## config.mk

```make
export PLATFORM = asap7
export DESIGN_NAME = if_prefetch_unit
export DESIGN_NICKNAME = d
export VERILOG_FILES = /design/src/rtl/if_prefetch_unit.sv
export SDC_FILE = /design/constraint.sdc
export NUM_CORES = 1
export LEC_CHECK = 0
export BUFFER_PORTS_ARGS = -buffer_cell BUFx2_ASAP7_75t_R
export CORE_MARGIN = 1.5
export CORE_UTILIZATION = 61
export CORNER = TC
export CTS_BUF_LIST = BUFx8_ASAP7_75t_R
export DETAILED_ROUTE_END_ITERATION = 12
export MAX_ROUTING_LAYER = M5
export PLACE_DENSITY = 0.85
export SLEW_MARGIN = 20
export SYNTH_ARGS = -nofsm -noshare
export SYNTH_HDL_FRONTEND = slang
export SYNTH_SLANG_ARGS = --single-unit
export TNS_END_PERCENT = 5
```

## constraint.sdc

```tcl
# times in ps, capacitances in fF
create_clock -name CLK -period 550 [get_ports CLK]
set_input_delay 165 -clock CLK [delete_from_list [all_inputs] [get_ports CLK]]
set_output_delay 165 -clock CLK [all_outputs]
set_load 0.5 [all_outputs]
```

## src/rtl/if_prefetch_unit.sv

```systemverilog
// Decoupled instruction fetch: issues imem requests under a queue credit and buffers responses with their PCs.
// Latency: RVALID in cycle N shows as IF_VALID in N+1; ID backpressure stops issue once queue plus in-flight reach DEPTH.

module if_prefetch_fifo #(
  parameter int W     = 64,
  parameter int DEPTH = 4,
  parameter int CW    = $clog2(DEPTH + 1)
) (
  input  logic          i_clk,
  input  logic          i_rst_n,
  input  logic          i_clr,
  input  logic          i_push,
  input  logic [W-1:0]  i_push_dat,
  input  logic          i_pop,
  output logic          o_empty,
  output logic          o_full,
  output logic [CW-1:0] o_count,
  output logic [W-1:0]  o_head_dat
);
  localparam int AW = $clog2(DEPTH);

  logic [W-1:0]  r_mem [DEPTH];
  logic [AW-1:0] r_wr_ptr;
  logic [AW-1:0] r_rd_ptr;
  logic [CW-1:0] r_count;

  assign o_empty    = (r_count == '0);
  assign o_full     = (r_count == CW'(DEPTH));
  assign o_count    = r_count;
  assign o_head_dat = r_mem[r_rd_ptr];

  always_ff @(posedge i_clk or negedge i_rst_n) begin
    if (!i_rst_n) begin
      r_wr_ptr <= '0;
      r_rd_ptr <= '0;
      r_count  <= '0;
    end else if (i_clr) begin
      r_wr_ptr <= '0;
      r_rd_ptr <= '0;
      r_count  <= '0;
    end else begin
      if (i_push) r_wr_ptr <= r_wr_ptr + AW'(1);
      if (i_pop)  r_rd_ptr <= r_rd_ptr + AW'(1);
      case ({i_push, i_pop})
        2'b10:   r_count <= r_count + CW'(1);
        2'b01:   r_count <= r_count - CW'(1);
        default: r_count <= r_count;
      endcase
    end
  end

  always_ff @(posedge i_clk) begin
    if (i_push && !i_clr) r_mem[r_wr_ptr] <= i_push_dat;
  end

  // The issue credit should make these impossible; they flag a broken credit loop.
  always_ff @(posedge i_clk) begin
    if (i_rst_n && !i_clr) begin
      assert (!(i_push && o_full && !i_pop));
      assert (!(i_pop && o_empty));
    end
  end
endmodule

module if_prefetch_unit #(
  parameter int              XLEN     = 32,
  parameter logic [XLEN-1:0] RESET_PC = '0,
  parameter int              DEPTH    = 4
) (
  input  logic            CLK,
  input  logic            RST,
  input  logic            REDIRECT_VALID,
  input  logic [XLEN-1:0] REDIRECT_PC,
  output logic            IMEM_REQ,
  output logic [XLEN-1:0] IMEM_ADDR,
  input  logic            IMEM_GNT,
  input  logic            IMEM_RVALID,
  input  logic [XLEN-1:0] IMEM_RDATA,
  input  logic            ID_READY,
  output logic            IF_VALID,
  output logic [XLEN-1:0] IF_PC,
  output logic [XLEN-1:0] IF_PC_PLUS4,
  output logic [XLEN-1:0] IF_INSTRUCTION
);
  localparam int CW = $clog2(DEPTH + 1);

  typedef enum logic {S_BOOT, S_RUN} state_t;

  state_t          r_state;
  state_t          w_state_nxt;
  logic [XLEN-1:0] r_fetch_pc;
  logic [XLEN-1:0] r_resp_pc;
  logic [CW-1:0]   r_outstanding;
  logic [CW-1:0]   r_discard;

  logic            w_req;
  logic            w_credit;
  logic            w_issue;
  logic            w_drop;
  logic            w_push;
  logic            w_pop;
  logic            w_if_valid;
  logic [CW-1:0]   w_out_nxt;
  logic [XLEN-1:0] w_redir_pc;
  logic            w_q_empty;
  logic            w_q_full;
  logic [CW-1:0]   w_q_count;
  logic [2*XLEN-1:0] w_head;

  assign w_redir_pc = REDIRECT_PC & ~XLEN'(3);
  assign w_credit   = ({1'b0, w_q_count} + {1'b0, r_outstanding}) < (CW+1)'(DEPTH);

  always_ff @(posedge CLK or negedge RST) begin
    if (!RST) r_state <= S_BOOT;
    else      r_state <= w_state_nxt;
  end

  always_comb begin
    w_state_nxt = r_state;
    w_req       = 1'b0;
    case (r_state)
      S_BOOT:  w_state_nxt = S_RUN;
      S_RUN:   w_req = !REDIRECT_VALID && w_credit;
      default: w_state_nxt = S_BOOT;
    endcase
  end

  assign IMEM_REQ  = w_req;
  assign IMEM_ADDR = r_fetch_pc;
  assign w_issue   = w_req & IMEM_GNT;

  // Anything returning during a redirect, or while old-stream debt remains, is stale.
  assign w_drop     = IMEM_RVALID & (REDIRECT_VALID | (r_discard != '0));
  assign w_push     = IMEM_RVALID & ~w_drop;
  assign w_if_valid = ~w_q_empty & ~REDIRECT_VALID;
  assign w_pop      = w_if_valid & ID_READY;

  always_comb begin
    w_out_nxt = r_outstanding;
    case ({w_issue, IMEM_RVALID})
      2'b10:   w_out_nxt = r_outstanding + CW'(1);
      2'b01:   w_out_nxt = r_outstanding - CW'(1);
      default: w_out_nxt = r_outstanding;
    endcase
  end

  always_ff @(posedge CLK or negedge RST) begin
    if (!RST) begin
      r_fetch_pc    <= RESET_PC;
      r_resp_pc     <= RESET_PC;
      r_outstanding <= '0;
      r_discard     <= '0;
    end else begin
      r_outstanding <= w_out_nxt;
      if (REDIRECT_VALID) begin
        r_fetch_pc <= w_redir_pc;
        r_resp_pc  <= w_redir_pc;
        r_discard  <= w_out_nxt;
      end else begin
        if (w_issue) r_fetch_pc <= r_fetch_pc + XLEN'(4);
        if (w_push)  r_resp_pc  <= r_resp_pc + XLEN'(4);
        if (IMEM_RVALID && (r_discard != '0)) r_discard <= r_discard - CW'(1);
      end
    end
  end

  always_ff @(posedge CLK) begin
    if (RST) assert (r_discard <= r_outstanding);
  end

  if_prefetch_fifo #(
    .W     (2 * XLEN),
    .DEPTH (DEPTH),
    .CW    (CW)
  ) u_queue (
    .i_clk      (CLK),
    .i_rst_n    (RST),
    .i_clr      (REDIRECT_VALID),
    .i_push     (w_push),
    .i_push_dat ({r_resp_pc, IMEM_RDATA}),
    .i_pop      (w_pop),
    .o_empty    (w_q_empty),
    .o_full     (w_q_full),
    .o_count    (w_q_count),
    .o_head_dat (w_head)
  );

  assign IF_VALID       = w_if_valid;
  assign IF_PC          = w_head[2*XLEN-1:XLEN];
  assign IF_INSTRUCTION = w_head[XLEN-1:0];
  assign IF_PC_PLUS4    = IF_PC + XLEN'(4);

  // Full status is implied by the credit; kept only for the overflow assertion.
  logic w_unused;
  assign w_unused = w_q_full;
endmodule

```

==> results.yml <==
synthesis:
  ys_ff_latch: 322
  syn_area_um2: 238
  ys_seq_area_share_pct: 42.2
  synth_simple_gate_area_share_pct: 21.6
  synthTopCellsByArea: "DFFHQNx1 (30%), DFFASRHQNx1 (12%), AO21x1 (10%), AND2x2 (6.2%), NAND2x1 (5.0%)"
  synth_cells: 1859
  synth_comb_area_leader: "compound AO/OA/AOI/OAI gates"
  synth_compound_area_share_pct: 23.9
  yosys.area.top_type: "DFFHQNx1"
  synth.distinct_cells: 40
  synth-adder-area-share_pct: 0.227
  syn_area_per_cell_um2: 0.128
  ys_warn_count: 1
  synth_top_area_share_pct: 30.4
  synthXorXnorAreaFrac_pct: 3.27
critical_path:
  end_kind: "output port"
  worstPathMaxFanout: 7
  arrival_ps: 480
  crit_type: "flip-flop to output port"
  cp.required_ps: 385
  crit_path_start_kind: "flip-flop"
timing:
  layout_setup_ws_ps: -95.5
  slew_headroom_pct: 29.5
  holdWs_ps: 64.6
  tightest_slew_ps: 226
  final-setup-viol-count: 26
  tns_ps: -1814
  post-route-min-period_ps: 645
  report.final.slew_viol_count: 0
  grt_setup_unrepaired: "true"
  hold_viol_final: 0
  fmax_ghz: 1.55
  period_share_pct: 117
  skew_ps: 6.26
run_status:
  status: "finished with violations"
  failed_checks: "setup timing"
cts:
  clockRootBuffer: "BUFx8"
  h-tree-depth: 2
  clkTransAtPathRegs_ps: 15
  cts_tree: "built"
  clock-sinks: 322
  insertion_delay_ps: 83
  cts_buffers: 39
  clock_path_buffers: 3
layout:
  stdcell_area_um2: 263
  regArea_um2: 100
  final_util_pct: 68.6
  fill_cells: 1877
  diodes: 0
  layout-drive-gt1-share_pct: 34.6
  areaGrowthSynthToFinish_pct: 10.6
  fin_nets: 2124
  multi_input_area_um2: 117
floorplan:
  rows: 72
  initial_core_util_pct: 62.1
  core_um2: 383
  design.portCount: 200
  die_w_um: 22.7
  die-area_um2: 518
  die_h_um: 22.7
power:
  p_leak_nw: 243
  powerDensity_nw_per_um2: 9560
  vdd_drop_max_uv: 3240
place:
  dp_hpwl_um: 3320
  gp_congestion: 0.636
  dp_slack_ps: -9.40
  placed_area_um2: 252
  port_buffers: 191
job:
  cap_violations: 0
routing:
  wl_per_cell_um: 2.18
  firstDrtPassIters: 6
  ant_nets: 0
  drc_errors: 0
  routed_wl_um: 4860
  first_iter_violations: 438
  vias: 16500
  via_per_inst: 7.39
min_path:
  holdCritPathClass: "flip-flop to flip-flop"
global_route:
  grt_start_max_net_pins: 94
  grt_pass1_wl_um: 7690
  grt_pass1_vias: 15500
  track_usage_pct: 14.6
  grt.overflow.total: 0
## kinds of logic (layout without fill, tap and decap cells)
| kind of cell | count (synthesis) | count (layout) |
|---|---|---|
| AND/OR/NAND/NOR | 579 | 579 |
| AO/OA/AOI/OAI | 561 | 561 |
| buffers and inverters | 344 | 489 |
| flip-flops | 322 | 322 |
| XOR/XNOR | 48 | 48 |
| adder cells (fa/ha/maj) | 3 | 3 |
| other | 2 | 81 |
## placed cells by master, fill, tap and decap left out, types with 32 or more instances in the layout
cell | Yosys | routed
AOI21x1 | 86 | 86
BUFx8 | 0 | 50
OA211x2 | 79 | 79
AND2x2 | 169 | 169
AO21x1 | 284 | 284
NOR2x1 | 115 | 115
NAND2x1 | 137 | 136
INVx1 | 162 | 176
OR2x2 | 53 | 53
BUFx3 | 12 | 46
DFFHQNx1 | 248 | 248
OAI21x1 | 32 | 32
DFFASRHQNx1 | 74 | 74
BUFx2 | 164 | 187
OA21x2 | 53 | 53
TIEHIx1 | 1 | 75
AND3x1 | 38 | 36
OR3x1 | 33 | 33
## timing repair
action	4_1_cts	5_1_grt
hold buffers	0	0
gates resized for setup	13	15
setup endpoints to repair	46	46
hold endpoints to repair	0	0
gates cloned	2	0
setup buffers	2	1
pin swaps	8	4
## metal layers
layer | share of wire [%] | track usage (%) | vias up | wire length, um
M7 | 0 | - | - | 0
M6 | 0 | - | 0 | 0
M5 | 3.3 | 2.42 | 0 | 162
M4 | 13 | 3.32 | 167 | 635
M3 | 47 | 22.5 | 1143 | 2290
M2 | 36 | 26.7 | 8755 | 1770
M1 | - | - | 6391 | -
## sequential cells by signal, indices dropped and copies added, names as in the netlist
signal / cells
u_queue.r_rd_ptr: 2
u_queue.o_count: 3
r_resp_pc: 30
r_state: 1
u_queue.r_wr_ptr: 2
u_queue.r_mem: 248
IMEM_ADDR: 30
r_discard: 3
r_outstanding: 3
## cell type report
type | instances | share of cell area, %
clock buffers | 50 | 3.33
well taps | 144 | 1.60
tie cells | 81 | 1.35
clock inverters | 22 | 0.443
inverters | 164 | 2.74
flip-flops and latches | 322 | 38.2
repair buffers | 253 | 8.05
multi-input cells | 1191 | 44.3
## worst max-delay path: stages, from the launching register on
cell and delay [ps]:
DFFASRHQNx1 75, BUFx6f 32, BUFx6f 23, NAND2x1 11
OA211x2 29, OA222x2 37, AND4x2 46, AND3x1 33
BUFx6f 23, AND4x1 38, XOR2x1 24, BUFx3 18
## worst paths after layout
| path | from | endpoint | slack [ps] | depth (start not counted) |
|---|---|---|---|---|
| max | u_queue.r_rd_ptr[0]$_DFFE_PN0P_ | IF_PC_PLUS4[31] | -95 | 11 |
| max reg2reg | r_resp_pc[20]$_DFFE_PN0P_ | r_resp_pc[31]$_DFFE_PN0P_ | 136 | 7 |
| min in group asynchronous | RST | r_state$_DFF_PN0_ | 114 | 1 |
| min reg2reg | u_queue.r_mem[1][62]$_DFFE_PP_ | u_queue.r_mem[1][62]$_DFFE_PP_ | 65 | 2 |
| min | u_queue.r_mem[1][62]$_DFFE_PP_ | u_queue.r_mem[1][62]$_DFFE_PP_ | 65 | 2 |
| max in group asynchronous | RST | r_resp_pc[12]$_DFFE_PN0P_ | 310 | 2 |
## per-stage QoR
step / std cells / power, mW
2_1_floorplan: 1938 / 1.73
3_3_place_gp: 2150 / 1.95
3_5_place_dp: 2150 / 1.96
4_1_cts: 2226 / 2.52
5_1_grt: 2227 / 2.60
6_report: 2227 / 2.51
## where the power goes
| part | leakage (nW) | switching [mW] | internal, mW | total, mW |
|---|---|---|---|---|
| registers | 66.9 | 0.104 | 0.918 | 1.02 |
| logic | 164 | 0.384 | 0.543 | 0.927 |
| clock network | 12.9 | 0.250 | 0.315 | 0.566 |
## synthesized netlist by cell type (all sizes together)
library cell / instances
OA21: 53
OR5: 3
AO221: 5
MAJ: 1
NOR2: 115
TIELO: 1
AOI21: 86
OAI21: 32
AO21: 284
XOR2: 29
AND2: 169
AND4: 9
OR2: 53
FA: 2
BUF: 180
NOR3: 1
AO22: 1
TIEHI: 1
AND5: 1
DFFASRHQN: 74
OA222: 3
AND3: 38
NAND3: 1
NAND2: 137
OR4: 19
DFFHQN: 248
XNOR2: 19
OA22: 2
INV: 164
OR3: 33
OA211: 79
AO32: 16
Note: power is estimated with default switching activity, not from simulation.
